--- src/rtl/gr_heep_obi_demux_pkg.sv ---
// gr_heep_obi_demux_pkg: shared constants and flattened OBI / address-map types
// for the GR-HEEP OBI demultiplexer and its address decoder.
package gr_heep_obi_demux_pkg;

    // Data returned by the internal error target on unmatched accesses.
    localparam logic [31:0] ERR_RDATA = 32'hBADACCE5;

    // Conventional demux port assignment in GR-HEEP.
    localparam int unsigned INT_SLAVE_IDX = 32'd0;
    localparam int unsigned EXT_SLAVE_IDX = 32'd1;

    // OBI request: {req, we, be, addr, wdata}
    typedef struct packed {
        logic        req;
        logic        we;
        logic [3:0]  be;
        logic [31:0] addr;
        logic [31:0] wdata;
    } obi_req_t;

    // OBI response: {gnt, rvalid, rdata}
    typedef struct packed {
        logic        gnt;
        logic        rvalid;
        logic [31:0] rdata;
    } obi_resp_t;

    // Address-map rule: matches start_addr <= addr < end_addr.
    typedef struct packed {
        logic [31:0] idx;
        logic [31:0] start_addr;
        logic [31:0] end_addr;
    } addr_map_rule_t;

    localparam int unsigned OBI_REQ_W  = $bits(obi_req_t);
    localparam int unsigned OBI_RESP_W = $bits(obi_resp_t);
    localparam int unsigned RULE_W     = $bits(addr_map_rule_t);

    // Index width able to address num_idx targets (never narrower than 1 bit).
    function automatic int unsigned idx_width(input int unsigned num_idx);
        if (num_idx > 32'd1) begin
            return unsigned'($clog2(num_idx));
        end else begin
            return 32'd1;
        end
    endfunction

endpackage

--- src/rtl/gr_heep_addr_decode.sv ---
// gr_heep_addr_decode: combinational address-map matcher. Lowest-numbered
// matching rule wins; rules pointing at an index >= NSLAVE are ignored.
// Reusable by the external crossbar.
module gr_heep_addr_decode
    import gr_heep_obi_demux_pkg::*;
#(
    parameter int unsigned NUM_RULES = 1,
    parameter int unsigned NSLAVE    = 2,
    parameter int unsigned IdxW      = 1
) (
    input  logic [31:0]                 addr_i,
    input  logic [NUM_RULES*RULE_W-1:0] addr_map_i,
    output logic [IdxW-1:0]             idx_o,
    output logic                        match_o
);

    addr_map_rule_t rules_s [NUM_RULES];
    logic           take_s  [NUM_RULES];

    for (genvar g = 0; g < NUM_RULES; g++) begin : gen_rule
        assign rules_s[g] = addr_map_rule_t'(addr_map_i[g*RULE_W +: RULE_W]);
        assign take_s[g]  = (addr_i >= rules_s[g].start_addr) &&
                            (addr_i <  rules_s[g].end_addr)   &&
                            (rules_s[g].idx < NSLAVE);
    end

    // Priority scan: the first (lowest) matching rule claims the address.
    always_comb begin
        idx_o   = '0;
        match_o = 1'b0;
        for (int unsigned r = 0; r < NUM_RULES; r++) begin
            idx_o   = (!match_o && take_s[r]) ? rules_s[r].idx[IdxW-1:0] : idx_o;
            match_o = match_o | take_s[r];
        end
    end

endmodule

--- src/rtl/gr_heep_obi_demux.sv ---
// gr_heep_obi_demux: 1-to-NSLAVE OBI demultiplexer with in-order responses and
// outstanding-transaction tracking. Requests are routed combinationally (no
// added latency); a request to a different target waits until every response
// from the current target has returned, so responses can never reorder.
// Optional macro GR_HEEP_OBI_DEMUX_ERR_RESP_EN: unmatched addresses go to an
// internal error target (index NSLAVE) that answers with ERR_RDATA.
module gr_heep_obi_demux
    import gr_heep_obi_demux_pkg::*;
#(
    parameter  int unsigned NSLAVE          = 2,
    parameter  int unsigned NUM_RULES       = 1,
    parameter  int unsigned MAX_OUTSTANDING = 4,
    localparam int unsigned IdxW            = idx_width(NSLAVE),
    localparam int unsigned CntW            = $clog2(MAX_OUTSTANDING + 1)
) (
    input  logic                          clk_i,
    input  logic                          rst_ni,
    input  logic [NUM_RULES*RULE_W-1:0]   addr_map_i,
    input  logic [IdxW-1:0]               default_idx_i,
    input  logic [OBI_REQ_W-1:0]          master_req_i,
    output logic [OBI_RESP_W-1:0]         master_resp_o,
    output logic [NSLAVE*OBI_REQ_W-1:0]   slave_req_o,
    input  logic [NSLAVE*OBI_RESP_W-1:0]  slave_resp_i,
    output logic [CntW-1:0]               outstanding_o,
    output logic                          busy_o
);

`ifdef GR_HEEP_OBI_DEMUX_ERR_RESP_EN
    localparam int unsigned NTGT = NSLAVE + 32'd1;
`else
    localparam int unsigned NTGT = NSLAVE;
`endif
    localparam int unsigned     TgtW    = idx_width(NTGT);
    localparam logic [CntW-1:0] CNT_MAX = CntW'(MAX_OUTSTANDING);
    localparam logic [CntW-1:0] CNT_ONE = CntW'(1);
`ifdef GR_HEEP_OBI_DEMUX_ERR_RESP_EN
    localparam logic [TgtW-1:0] ERR_IDX = TgtW'(NSLAVE);
`endif

    obi_req_t        m_req_s;
    obi_resp_t       m_resp_s;
    obi_req_t        s_req_s  [NSLAVE];
    obi_resp_t       s_resp_s [NSLAVE];

    logic [IdxW-1:0] dec_idx_s;
    logic            dec_match_s;
    logic [TgtW-1:0] sel_s;
    logic            allow_s;
    logic            sel_gnt_s;
    logic            gnt_s;
    logic            rvalid_s;
    logic [31:0]     rdata_s;

    logic [CntW-1:0] cnt_q, cnt_d;
    logic [TgtW-1:0] tgt_q, tgt_d;
    logic            busy_q, busy_d;
`ifdef GR_HEEP_OBI_DEMUX_ERR_RESP_EN
    logic            err_rvalid_q, err_rvalid_d;
`endif

    assign m_req_s = obi_req_t'(master_req_i);

    for (genvar g = 0; g < NSLAVE; g++) begin : gen_port
        assign s_resp_s[g] = obi_resp_t'(slave_resp_i[g*OBI_RESP_W +: OBI_RESP_W]);
        assign slave_req_o[g*OBI_REQ_W +: OBI_REQ_W] = s_req_s[g];
    end

    gr_heep_addr_decode #(
        .NUM_RULES (NUM_RULES),
        .NSLAVE    (NSLAVE),
        .IdxW      (IdxW)
    ) u_addr_decode (
        .addr_i     (m_req_s.addr),
        .addr_map_i (addr_map_i),
        .idx_o      (dec_idx_s),
        .match_o    (dec_match_s)
    );

    // Target selection: decoded rule, otherwise the fallback target.
    always_comb begin
        if (dec_match_s) begin
            sel_s = TgtW'(dec_idx_s);
        end else begin
`ifdef GR_HEEP_OBI_DEMUX_ERR_RESP_EN
            sel_s = ERR_IDX;
`else
            sel_s = TgtW'(default_idx_i);
`endif
        end
    end

    // Issue allowance: idle, or same target with room left in the window.
    always_comb begin
        if (cnt_q == '0) begin
            allow_s = 1'b1;
        end else if ((sel_s == tgt_q) && (cnt_q < CNT_MAX)) begin
            allow_s = 1'b1;
        end else begin
            allow_s = 1'b0;
        end
    end

    // Request fan-out: payload broadcast to every port, req only to the selected one.
    always_comb begin
        s_req_s   = '{default: '0};
        sel_gnt_s = 1'b0;
        for (int unsigned i = 0; i < NSLAVE; i++) begin
            s_req_s[i]     = m_req_s;
            s_req_s[i].req = m_req_s.req & allow_s & (sel_s == TgtW'(i));
            sel_gnt_s      = sel_gnt_s | (s_resp_s[i].gnt & (sel_s == TgtW'(i)));
        end
`ifdef GR_HEEP_OBI_DEMUX_ERR_RESP_EN
        sel_gnt_s = sel_gnt_s | (sel_s == ERR_IDX);
`endif
    end

    assign gnt_s = m_req_s.req & allow_s & sel_gnt_s;

    // Response mux keyed on the last granted target; stray responses are dropped.
    always_comb begin
        rvalid_s = 1'b0;
        rdata_s  = '0;
        for (int unsigned i = 0; i < NSLAVE; i++) begin
            rvalid_s = rvalid_s | (s_resp_s[i].rvalid & (tgt_q == TgtW'(i)));
            rdata_s  = rdata_s  | (s_resp_s[i].rdata & {32{tgt_q == TgtW'(i)}});
        end
`ifdef GR_HEEP_OBI_DEMUX_ERR_RESP_EN
        rvalid_s = rvalid_s | (err_rvalid_q & (tgt_q == ERR_IDX));
        rdata_s  = rdata_s  | (ERR_RDATA & {32{tgt_q == ERR_IDX}});
`endif
        // A response with nothing in flight cannot belong to us.
        rvalid_s = rvalid_s & (cnt_q != '0);
    end

    always_comb begin
        m_resp_s.gnt    = gnt_s;
        m_resp_s.rvalid = rvalid_s;
        m_resp_s.rdata  = rdata_s;
    end

    assign master_resp_o = m_resp_s;

    // Next-state for the in-flight counter, target register and busy flag.
    always_comb begin
        case ({gnt_s, rvalid_s})
            2'b10:   cnt_d = cnt_q + CNT_ONE;
            2'b01:   cnt_d = cnt_q - CNT_ONE;
            default: cnt_d = cnt_q;
        endcase
        if (gnt_s) begin
            tgt_d = sel_s;
        end else begin
            tgt_d = tgt_q;
        end
        busy_d = (cnt_d != '0);
    end

    // Tracking state with asynchronous active-low reset.
    always_ff @(posedge clk_i or negedge rst_ni) begin
        if (!rst_ni) begin
            cnt_q  <= '0;
            tgt_q  <= '0;
            busy_q <= 1'b0;
        end else begin
            cnt_q  <= cnt_d;
            tgt_q  <= tgt_d;
            busy_q <= busy_d;
        end
    end

`ifdef GR_HEEP_OBI_DEMUX_ERR_RESP_EN
    // Error target answers one cycle after each accepted request; writes are dropped.
    always_comb begin
        err_rvalid_d = gnt_s & (sel_s == ERR_IDX);
    end

    // Error-target response register.
    always_ff @(posedge clk_i or negedge rst_ni) begin
        if (!rst_ni) begin
            err_rvalid_q <= 1'b0;
        end else begin
            err_rvalid_q <= err_rvalid_d;
        end
    end
`endif

    assign outstanding_o = cnt_q;
    assign busy_o        = busy_q;

endmodule

--- config.mk ---
export PLATFORM = asap7
export DESIGN_NAME = gr_heep_obi_demux
export DESIGN_NICKNAME = d
export VERILOG_FILES = /design/src/rtl/gr_heep_obi_demux_pkg.sv /design/src/rtl/gr_heep_addr_decode.sv /design/src/rtl/gr_heep_obi_demux.sv
export SDC_FILE = /design/constraint.sdc
export NUM_CORES = 1
export LEC_CHECK = 0
export BUFFER_PORTS_ARGS = -buffer_cell BUFx2_ASAP7_75t_R
export CORE_MARGIN = 2
export CORE_UTILIZATION = 41
export CORNER = TC
export DETAILED_ROUTE_END_ITERATION = 16
export PLACE_DENSITY = 0.93
export SYNTH_ARGS = -nofsm -noshare
export SYNTH_HDL_FRONTEND = slang
export SYNTH_SLANG_ARGS = --single-unit
export TNS_END_PERCENT = 10
--- constraint.sdc ---
# times in ps, capacitances in fF
create_clock -name clk_i -period 1075 [get_ports clk_i]
set_input_delay 215 -clock clk_i [delete_from_list [all_inputs] [get_ports clk_i]]
set_output_delay 215 -clock clk_i [all_outputs]
set_load 0.5 [all_outputs]
* Yosys cells after proc, flatten, opt, wreduce, memory -nomap -nowiden *
Cells that the tools add are included.
W data, S select, Z words.

word-level totals
  register bits = 5

cells by class
  $add $sub $neg = 2
  order comparisons = 4
  eq/ne operators = 3
  mux-type cells = 4
  bitwise gates (word level) = 16
  reduce and logical (&&, ||, !) cells = 6

operator list
  kind                   number
  $and A32 B32 Y32       2
  $ge A32 B32 Y1         1
  $lt A32 B2 Y1 const B  1
  $lt A32 B32 Y1         1
  $or A32 B32 Y32        1
  $and A1 B1 Y1          9
  $pmux W3 S2            1
  $reduce_bool A3 Y1     2
  $add A3 B1 Y3 const B  1
  $logic_and A1 B1 Y1    3
  $logic_not A3 Y1       1
  $lt A3 B3 Y1 const B   1
  $mux W1                3
  $sub A3 B1 Y3 const B  1
  $eq A2 B1 Y1 const B   1
  $eq A2 B2 Y1 const B   1
  $not A1 Y1             2
  $or A1 B1 Y1           2
  $eq A1 B1 Y1           1

* Depth between registers and ports, before layout *
Gate-level depths: netlist (run 1).

  word-level depth = 13
  gate-level depth with buffers = 12
  mapped depth without buffers = 11

* By module *
A second synthesis (run 1) with hierarchy kept.

second synthesis, totals
  cell total of the unflattened synthesis = 519
  area, all modules = 49.499 µm²

by module, submodules not included
  module               instances  cells an instance  area an instance (µm²)
  gr_heep_addr_decode  1          248                26.040
  gr_heep_obi_demux    1          271                23.459

* Worst setup path before layout (run 1) *
No wires, ideal clock.

  path type = input -> output
  start = input port addr_map_i[92]
  end = output port master_resp_o[33]
  arrival = 543.4 ps
  slack = 316.6 ps
  stages = 11
  path buffers = 2
  cell sequence = OR4x1 > OR5x1 > OR4x1 > OR4x1 > AO21x1 > OA21x2 > AO211x2 > OA211x2 > AO21x1 > BUFx6f > BUFx2

on the way
  longest elaborated chain between the ends = 9
  elaborated cells on any way between the ends = 13

RTL lines
  element                RTL line                   source
  start, declared        gr_heep_obi_demux.sv:18    input logic [NUM_RULES*RULE_W-1:0] addr_map_i,
  $lt A32 B2 Y1 *        gr_heep_addr_decode.sv:24  (rules_s[g].idx < NSLAVE);
  $logic_and A1 B1 Y1 *  gr_heep_addr_decode.sv:23  (addr_i < rules_s[g].end_addr) &&
  $mux W1 *              gr_heep_obi_demux.sv:81    if (dec_match_s) begin
  $eq A1 B1 Y1           gr_heep_obi_demux.sv:96    end else if ((sel_s == tgt_q) && (cnt_q < CNT_MAX)) begin
  $logic_and A1 B1 Y1    gr_heep_obi_demux.sv:96
  $mux W1                gr_heep_obi_demux.sv:96
  $mux W1                gr_heep_obi_demux.sv:94    if (cnt_q == '0) begin
  $and A1 B1 Y1          gr_heep_obi_demux.sv:117   assign gnt_s = m_req_s.req & allow_s & sel_gnt_s;
  $and A1 B1 Y1 *        gr_heep_obi_demux.sv:117
  end, declared          gr_heep_obi_demux.sv:21    output logic [OBI_RESP_W-1:0] master_resp_o,

Mark *: on every way between the ends. The rest lies on a longest branch, timed or not.

* Worst setup path after layout (run 1) *
Same ends and word-level chain as after synthesis.

==> impl_results.html, run 1 <==
<table>
<tr><th>Metric</th><th>Value</th></tr>
<tr><th colspan="2">Min path</th></tr>
<tr><td>Number of cells on the worst hold path</td><td>1</td></tr>
<tr><td>Type of the most critical hold path</td><td>flip-flop to flip-flop</td></tr>
<tr><th colspan="2">Setup path</th></tr>
<tr><td>Crit path required time</td><td>around 860 ps</td></tr>
<tr><td>Startpoint of the most critical register-to-register path</td><td>tgt_q</td></tr>
<tr><td>Capturing instance or port of the critical path</td><td>master_resp_o[33]</td></tr>
<tr><td>Worst reg2reg path depth</td><td>8</td></tr>
<tr><td>Largest driver fanout on the critical path</td><td>6</td></tr>
<tr><td>Crit path capture type</td><td>output pin</td></tr>
<tr><td>Flop-to-flop setup slack</td><td>657 ps</td></tr>
<tr><td>Capturing point of the worst reg2reg path</td><td>outstanding_o[1]</td></tr>
<tr><td>Crit path arrival time</td><td>567 ps</td></tr>
<tr><td>Launching instance or port of the critical path</td><td>addr_map_i[92]</td></tr>
<tr><td>Worst Setup Start Kind</td><td>input port</td></tr>
<tr><td>Critical Setup Path Class</td><td>input port to output pin</td></tr>
<tr><th colspan="2">Power</th></tr>
<tr><td>Clock Power Share</td><td>9.3%</td></tr>
<tr><td>Highest ir drop seen on vdd</td><td>0.842 mV</td></tr>
<tr><td>Switching power</td><td>approximately 30 uW</td></tr>
<tr><td>Share of total power in combinational logic</td><td>roughly 78%</td></tr>
<tr><td>Net switching fraction of the power</td><td>35.1%</td></tr>
<tr><td>PD cells</td><td>1360 nW/um2</td></tr>
<tr><td>Internal Pwr Total</td><td>55.3 uW</td></tr>
<tr><td>Leakage power</td><td>51.7 nW</td></tr>
<tr><td>Total power after layout</td><td>between 80 and 90 uW</td></tr>
<tr><td>Sequential share of power</td><td>between 10% and 20%</td></tr>
<tr><th colspan="2">Drt</th></tr>
<tr><td>Via/cell ratio</td><td>around 6.4</td></tr>
<tr><td>Length of the first detailed-routing pass in iterations</td><td>2</td></tr>
<tr><td>DR DRC count</td><td>0</td></tr>
<tr><td>Final Routed Wirelength</td><td>1830 um</td></tr>
<tr><td>Drt first-iter violations</td><td>85</td></tr>
<tr><td>Via count</td><td>4,784</td></tr>
<tr><td>Detail-routed net length per standard cell</td><td>~2.4 um</td></tr>
<tr><td>Remaining number of nets flagged by the antenna check after routing</td><td>0</td></tr>
<tr><th colspan="2">Die</th></tr>
<tr><td>Area of the core</td><td>114 um2</td></tr>
<tr><td>DIE AREA</td><td>221 um2</td></tr>
<tr><td>Site row count</td><td>39</td></tr>
<tr><td>Initial core utilization</td><td>42.6%</td></tr>
<tr><td>I/O pin cnt</td><td>approximately 420</td></tr>
<tr><td>Width of the chip</td><td>approximately 15 um</td></tr>
<tr><td>Height of the die</td><td>14.9 um</td></tr>
<tr><th colspan="2">Clocking</th></tr>
<tr><td>TritonCTS clock tree</td><td>done</td></tr>
<tr><td>Clock Latency Late Sink</td><td>44 ps</td></tr>
<tr><td>Clock-pin slew of the registers on the worst-case setup and hold paths</td><td>11 ps</td></tr>
<tr><td>Clock Tree Root</td><td>BUFx4_ASAP7_75t_R</td></tr>
<tr><td>Largest buffer count on any clock path</td><td>2</td></tr>
<tr><td>Count of buffers added by post-CTS timing repair for setup</td><td>0</td></tr>
<tr><td>Count of hold-fix buffers inserted at cts</td><td>0</td></tr>
<tr><td>Clock buffer count from CTS</td><td>3</td></tr>
<tr><td>CTS-repair resized insts</td><td>0</td></tr>
<tr><td>Num Clock Sinks</td><td>5</td></tr>
<tr><td>H-Tree Level Count</td><td>1</td></tr>
<tr><th colspan="2">Finish</th></tr>
<tr><td>Ratio of cells with drive above 1 in the final layout</td><td>69.7%</td></tr>
<tr><td>Area Growth Syn to Fin</td><td>29.1%</td></tr>
<tr><td>Antenna Cells</td><td>0</td></tr>
<tr><td>Final net count</td><td>907</td></tr>
<tr><td>Final Util</td><td>54.9%</td></tr>
<tr><th colspan="2">GRT</th></tr>
<tr><td>Combined global-route utilization of all metal layers</td><td>9.42%</td></tr>
<tr><td>GRT overflow</td><td>0</td></tr>
<tr><td>Maximum number of pins on one net before global-route repair</td><td>37</td></tr>
<tr><td>Global-route wire length before repair</td><td>2680 um</td></tr>
<tr><td>Number of global-route vias before repair</td><td>4,638</td></tr>
<tr><th colspan="2">Place</th></tr>
<tr><td>Final estimated routing congestion in global placement</td><td>0.562</td></tr>
<tr><td>Post-detailed-placement half-perimeter wirelength</td><td>~1700 um</td></tr>
<tr><td>Total of buffers placed on input and output ports</td><td>just over 300</td></tr>
<tr><th colspan="2">STA</th></tr>
<tr><td>FMAX</td><td>1280 MHz</td></tr>
<tr><td>Worst slew slack as a fraction of its limit</td><td>31.7%</td></tr>
<tr><td>Transition at the pin with the smallest max-transition slack</td><td>219 ps</td></tr>
<tr><td>Slew Limit Fails</td><td>0</td></tr>
<tr><td>Final Hold Violating Endpoints</td><td>0</td></tr>
<tr><td>Crit path time final</td><td>781 ps</td></tr>
<tr><td>Sum Neg Setup Slack</td><td>0 ps</td></tr>
<tr><td>Final worst path period share</td><td>approximately 73%</td></tr>
<tr><td>Setup repair after global routing missed its margin</td><td>no</td></tr>
<tr><td>Setup violation total in the final timing report</td><td>0</td></tr>
<tr><td>Final Skew</td><td>roughly 0.81 ps</td></tr>
<tr><th colspan="2">Synth</th></tr>
<tr><td>Post-synthesis instance total</td><td>506</td></tr>
<tr><td>Cell area after synthesis</td><td>roughly 48 um2</td></tr>
<tr><td>Async set or reset register ratio after synthesis</td><td>between 90% and 100%</td></tr>
<tr><td>Unique cell type count in the Yosys netlist</td><td>37</td></tr>
<tr><td>Dominant synthesized flop cell</td><td>DFFASRHQNx1_ASAP7_75t_R</td></tr>
<tr><td>Number of synthesized register bits</td><td>5</td></tr>
<tr><td>Synthesized area per cell</td><td>0.0956 um2</td></tr>
<tr><td>Sequential share of the synthesized area</td><td>~3.9%</td></tr>
<tr><td>Warnings, synthesis</td><td>1</td></tr>
<tr><th colspan="2">Flow run</th></tr>
<tr><td>Max Cap Viol</td><td>0</td></tr>
<tr><th colspan="2">Run status</th></tr>
<tr><td>Status</td><td>finished clean</td></tr>
</table>
[power by group through the flow]
| stage | combinational [mW] | sequential [mW] | clock (mW) |
|---|---|---|---|
| final | 0.0664 | 0.0109 | 0.00796 |
| after global routing | 0.0700 | 0.0110 | 0.00827 |
| after CTS | 0.0670 | 0.0108 | 0.00804 |
| after detailed placement | 0.0669 | 0.0110 | 0 |
| after global placement | 0.0662 | 0.0109 | 0 |
| after floorplan | 0.0454 | 0.0102 | 0 |
[logic make-up after synthesis]
| kind of cell | Yosys count | share of synthesized area [%] |
|---|---|---|
| XOR/XNOR | 52 | 17.3 |
| AO/OA/AOI/OAI | 110 | 26.2 |
| AND/OR/NAND/NOR | 105 | 20.1 |
| other | 1 | 0.0904 |
| adder cells (fa/ha/maj) | 12 | 3.25 |
| flip-flops | 5 | 3.92 |
| buffers and inverters | 221 | 29.1 |
[area by class of cell]
cell class / instances / area (um2)
Tap cell: 78 / 2.27
Inverter: 72 / 3.15
Timing Repair Buffer: 304 / 22.2
Tie cell: 5 / 0.219
Fill cell: 614 / 51.3
Sequential cell: 5 / 1.90
Multi-Input combinational cell: 279 / 32.4
Clock buffer: 4 / 0.379
[sequential cells by signal (all words and copies together) (netlist names)]
| register | count |
|---|---|
| outstanding_o | 3 |
| tgt_q | 1 |
| busy_o | 1 |
[worst min path at each step]
stage                     startpoint          endpoint
floorplan           outstanding_o[1]  outstanding_o[1]
global placement    outstanding_o[1]  outstanding_o[1]
detailed placement  outstanding_o[1]  outstanding_o[1]
CTS                 outstanding_o[1]  outstanding_o[1]
global route        outstanding_o[1]  outstanding_o[1]
finish              outstanding_o[1]  outstanding_o[1]
[critical path: stages]
cell                 delay [ps]
BUFx2_ASAP7_75t_R            16
OR4x1_ASAP7_75t_R            37
OR5x1_ASAP7_75t_R            47
OR4x1_ASAP7_75t_R            38
OR4x1_ASAP7_75t_R            38
AO21x1_ASAP7_75t_R           27
OA21x2_ASAP7_75t_R           26
AO211x2_ASAP7_75t_R          25
OA211x2_ASAP7_75t_R          34
AO21x1_ASAP7_75t_R           35
BUFx2_ASAP7_75t_R            26
[per-layer routing]
layer	global-route usage [%]	share of wire [%]	wire, um
M3	15.5	37	680
M7	0	0	0
M5	5.16	10	189
M4	9.38	21	388
M2	16.3	30	543
M6	1.38	1.5	27
[cells in the mapped netlist, types with 2 or more instances]
library cell / n / share of area [%]
AND2x2_ASAP7_75t_R: 56 / 10
AND3x1_ASAP7_75t_R: 7 / 1.3
AND4x1_ASAP7_75t_R: 11 / 2.3
AO21x1_ASAP7_75t_R: 44 / 8.0
AO221x1_ASAP7_75t_R: 4 / 1.2
AO22x1_ASAP7_75t_R: 15 / 4.1
AO31x2_ASAP7_75t_R: 2 / 0.96
AOI21x1_ASAP7_75t_R: 6 / 1.4
AOI22x1_ASAP7_75t_R: 2 / 0.60
BUFx2_ASAP7_75t_R: 148 / 22
DFFASRHQNx1_ASAP7_75t_R: 5 / 3.9
INVx1_ASAP7_75t_R: 72 / 6.5
MAJx2_ASAP7_75t_R: 12 / 3.3
NAND2x1_ASAP7_75t_R: 6 / 1.1
NOR2x1_ASAP7_75t_R: 4 / 0.72
NOR3x1_ASAP7_75t_R: 2 / 0.66
OA211x2_ASAP7_75t_R: 15 / 3.6
OA21x2_ASAP7_75t_R: 10 / 2.1
OA221x2_ASAP7_75t_R: 2 / 0.96
OA22x2_ASAP7_75t_R: 3 / 0.90
OAI21x1_ASAP7_75t_R: 2 / 0.48
OR2x2_ASAP7_75t_R: 2 / 0.36
OR3x1_ASAP7_75t_R: 5 / 0.90
OR4x1_ASAP7_75t_R: 7 / 1.5
OR4x2_ASAP7_75t_R: 2 / 0.48
OR5x1_ASAP7_75t_R: 2 / 0.48
XNOR2x2_ASAP7_75t_R: 49 / 16
XOR2x2_ASAP7_75t_R: 2 / 0.66
[cells in the final DEF, fill, tap and decap left out, types with 3 or more instances in the layout]
| cell type | instances |
|---|---|
| BUFx2_ASAP7_75t_R | 304 |
| OA211x2_ASAP7_75t_R | 15 |
| BUFx4_ASAP7_75t_R | 3 |
| AND4x1_ASAP7_75t_R | 11 |
| OR4x1_ASAP7_75t_R | 7 |
| OR3x1_ASAP7_75t_R | 5 |
| TIEHIx1_ASAP7_75t_R | 5 |
| AND2x2_ASAP7_75t_R | 56 |
| AO21x1_ASAP7_75t_R | 44 |
| XNOR2x2_ASAP7_75t_R | 49 |
| NOR2x1_ASAP7_75t_R | 4 |
| NAND2x1_ASAP7_75t_R | 6 |
| AND3x1_ASAP7_75t_R | 7 |
| AOI21x1_ASAP7_75t_R | 6 |
| AO221x1_ASAP7_75t_R | 4 |
| AO22x1_ASAP7_75t_R | 15 |
| OA21x2_ASAP7_75t_R | 10 |
| INVx1_ASAP7_75t_R | 72 |
| MAJx2_ASAP7_75t_R | 12 |
| OA22x2_ASAP7_75t_R | 3 |
| DFFASRHQNx1_ASAP7_75t_R | 5 |
[per-stage QoR]
step                hold slack (ps)  cell area [um2]  cells  worst slack (ps)
floorplan                      59.9             48.6    510               317
global placement               61.7             62.1    743               295
detailed placement             64.9             62.1    743               293
CTS                            64.8             62.5    747               293
global route                   66.5             62.5    747               284
finish                         64.2             62.5    747               294
(Power assumes the default switching activity.)
==> inputs of run 2 (changes only) <==
- CORE_UTILIZATION: 41 -> 34
- PLACE_DENSITY: 0.93 -> 0.83
- clock period: 1075 -> 660 ps (I/O delays scaled with it)
==> impl_results.html, run 2 (synthesis results as in run 1) <==
<table>
<tr><th>Metric</th><th>Value</th></tr>
<tr><th colspan="2">Run status</th></tr>
<tr><td>Status</td><td>finished clean</td></tr>
<tr><th colspan="2">Place</th></tr>
<tr><td>Post-placement cell area</td><td>62.4 um2</td></tr>
<tr><td>Post-detailed-placement half-perimeter wirelength</td><td>about 1700 um</td></tr>
<tr><td>Final estimated routing congestion in global placement</td><td>0.586</td></tr>
<tr><td>Total of buffers placed on input and output ports</td><td>between 300 and 400</td></tr>
<tr><th colspan="2">Die</th></tr>
<tr><td>DIE AREA</td><td>254 um2</td></tr>
<tr><td>Height of the die</td><td>15.9 um</td></tr>
<tr><td>Width of the chip</td><td>between 15 and 20 um</td></tr>
<tr><td>Site row count</td><td>43</td></tr>
<tr><td>Initial core utilization</td><td>35.2%</td></tr>
<tr><td>I/O pin cnt</td><td>slightly above 400</td></tr>
<tr><td>Area of the core</td><td>137 um2</td></tr>
<tr><th colspan="2">Flow run</th></tr>
<tr><td>Max Cap Viol</td><td>0</td></tr>
<tr><th colspan="2">GRT</th></tr>
<tr><td>GRT overflow</td><td>0</td></tr>
<tr><td>Global-route wire length before repair</td><td>2570 um</td></tr>
<tr><td>Number of global-route vias before repair</td><td>4,622</td></tr>
<tr><td>Maximum number of pins on one net before global-route repair</td><td>36</td></tr>
<tr><td>Combined global-route utilization of all metal layers</td><td>7.96%</td></tr>
<tr><th colspan="2">Drt</th></tr>
<tr><td>Detail-routed net length per standard cell</td><td>roughly 2.4 um</td></tr>
<tr><td>Routed length on M3</td><td>about 640 um</td></tr>
<tr><td>Total M4 wirelength after detailed routing</td><td>363 um</td></tr>
<tr><td>Remaining number of nets flagged by the antenna check after routing</td><td>0</td></tr>
<tr><td>Via/cell ratio</td><td>6.38</td></tr>
<tr><td>Length of the first detailed-routing pass in iterations</td><td>3</td></tr>
<tr><td>Routed length on M2</td><td>558 um</td></tr>
<tr><td>Via count</td><td>approximately 4,800</td></tr>
<tr><td>Final Routed Wirelength</td><td>1810 um</td></tr>
<tr><td>DR DRC count</td><td>0</td></tr>
<tr><td>Drt first-iter violations</td><td>73</td></tr>
<tr><th colspan="2">Finish</th></tr>
<tr><td>Area of the multi-input gates</td><td>32.4 um2</td></tr>
<tr><td>Ratio of cells with drive above 1 in the final layout</td><td>69.7%</td></tr>
<tr><td>Cell area after layout</td><td>62.8 um2</td></tr>
<tr><td>Number of inserted filler cells in the final layout</td><td>741</td></tr>
<tr><td>Register area</td><td>1.90 um2</td></tr>
<tr><td>Final net count</td><td>908</td></tr>
<tr><td>Area Growth Syn to Fin</td><td>29.7%</td></tr>
<tr><td>Most common cell after layout, fill and taps aside</td><td>BUFx2_ASAP7_75t_R</td></tr>
<tr><td>Antenna Cells</td><td>0</td></tr>
<tr><td>Commonest cells after routing, fill and taps aside</td><td>BUFx2_ASAP7_75t_R (304), INVx1_ASAP7_75t_R (72), AND2x2_ASAP7_75t_R (56)</td></tr>
<tr><td>Number of flip-flops in the largest register</td><td>3</td></tr>
<tr><th colspan="2">STA</th></tr>
<tr><td>Crit path time final</td><td>622 ps</td></tr>
<tr><td>Final Hold Violating Endpoints</td><td>0</td></tr>
<tr><td>Setup repair after global routing missed its margin</td><td>no</td></tr>
<tr><td>Transition at the pin with the smallest max-transition slack</td><td>83.5 ps</td></tr>
<tr><td>Setup violation total in the final timing report</td><td>0</td></tr>
<tr><td>Final worst path period share</td><td>a little over nine tenths</td></tr>
<tr><td>Slew Limit Fails</td><td>0</td></tr>
<tr><td>Worst slew slack as a fraction of its limit</td><td>between 70% and 80%</td></tr>
<tr><td>Final Skew</td><td>0.828 ps</td></tr>
<tr><td>Sum Neg Setup Slack</td><td>0 ps</td></tr>
<tr><td>FMAX</td><td>around 1600 MHz</td></tr>
<tr><th colspan="2">Clocking</th></tr>
<tr><td>Num Clock Sinks</td><td>5</td></tr>
<tr><td>Clock-pin slew of the registers on the worst-case setup and hold paths</td><td>11 ps</td></tr>
<tr><td>TritonCTS clock tree</td><td>done</td></tr>
<tr><td>Clock Latency Late Sink</td><td>45 ps</td></tr>
<tr><td>CTS-repair resized insts</td><td>0</td></tr>
<tr><td>Clock Tree Root</td><td>BUFx4_ASAP7_75t_R</td></tr>
<tr><td>Count of hold-fix buffers inserted at cts</td><td>0</td></tr>
<tr><td>Largest buffer count on any clock path</td><td>2</td></tr>
<tr><td>H-Tree Level Count</td><td>1</td></tr>
<tr><td>Clock buffer count from CTS</td><td>3</td></tr>
<tr><td>Count of buffers added by post-CTS timing repair for setup</td><td>0</td></tr>
<tr><th colspan="2">Setup path</th></tr>
<tr><td>Worst Setup Start Kind</td><td>input port</td></tr>
<tr><td>Critical Setup Path Class</td><td>input port to output pin</td></tr>
<tr><td>Capturing point of the worst reg2reg path</td><td>outstanding_o[1]</td></tr>
<tr><td>Crit path arrival time</td><td>490 ps</td></tr>
<tr><td>Startpoint of the most critical register-to-register path</td><td>outstanding_o[1]</td></tr>
<tr><td>Crit path required time</td><td>528 ps</td></tr>
<tr><td>Largest driver fanout on the critical path</td><td>6</td></tr>
<tr><td>Crit path capture type</td><td>output pin</td></tr>
<tr><td>Worst reg2reg path depth</td><td>7</td></tr>
<tr><td>Launching instance or port of the critical path</td><td>addr_map_i[92]</td></tr>
<tr><td>Flop-to-flop setup slack</td><td>365 ps</td></tr>
<tr><th colspan="2">Power</th></tr>
<tr><td>PD cells</td><td>~2200 nW/um2</td></tr>
<tr><td>Highest ir drop seen on vdd</td><td>0.773 mV</td></tr>
<tr><td>Leakage power</td><td>51.9 nW</td></tr>
<tr><td>Total power after layout</td><td>139 uW</td></tr>
<tr><th colspan="2">Min path</th></tr>
<tr><td>Worst Hold End</td><td>outstanding_o[1]</td></tr>
<tr><td>Startpoint of the most critical hold path</td><td>outstanding_o[1]</td></tr>
<tr><td>Number of cells on the worst hold path</td><td>1</td></tr>
<tr><td>Type of the most critical hold path</td><td>flip-flop to flip-flop</td></tr>
</table>
run 2: cell types whose count changed in the layout (fill, tap and decap cells not counted), sizes merged:
| cell | previous run | this run |
|---|---|---|
| BUF | 308 | 309 |
run 2: per-stage QoR:
stage                     hold WS, ps  std cells  utilization, %  worst slack [ps]
final                            64.4        756            45.7              38.1
after global routing             66.9        756            45.7              29.6
after CTS                        64.3        756            45.7              37.6
after detailed placement         64.3        752            45.4              37.6
after global placement           62.1        752            45.4              41.7
after floorplan                  59.9        510               -              67.6
run 2: worst max path at each step:
| stage | endpoint | slack [ps] |
|---|---|---|
| after floorplan | master_resp_o[33] | 68 |
| after global placement | master_resp_o[33] | 42 |
| after detailed placement | master_resp_o[33] | 38 |
| after CTS | master_resp_o[33] | 38 |
| after global routing | master_resp_o[33] | 30 |
| final | master_resp_o[33] | 38 |
run 2: critical path: stages:
cell                 delay (ps)
BUFx2_ASAP7_75t_R            16
OR4x1_ASAP7_75t_R            37
OR5x1_ASAP7_75t_R            47
OR4x1_ASAP7_75t_R            41
OR4x1_ASAP7_75t_R            40
AO21x1_ASAP7_75t_R           28
OA21x2_ASAP7_75t_R           26
AO211x2_ASAP7_75t_R          25
OA211x2_ASAP7_75t_R          34
AO21x1_ASAP7_75t_R           36
BUFx2_ASAP7_75t_R            27
run 2: area by class of cell:
type	count	area share [%]
sequential	5	3.02
multi-input combinational	279	51.6
tie	5	0.348
clock buffer	4	0.604
timing repair buffer	305	35.5
tap	86	3.99
inverter	72	5.02
run 2: where the power goes:
part,leakage [nW],switching [mW],internal [mW]
combinational,50.5,0.0418,0.0664
clock,0.426,0.00368,0.00954
sequential,0.967,0.00296,0.0141
total,51.9,0.0485,0.0900
run 2: metal layers:
layer	GRT usage, %	up-vias
M4	6.80	185
M7	0	-
M2	14.3	2289
M3	13.2	408
M1	-	1859
M6	2.11	2
M5	4.18	77
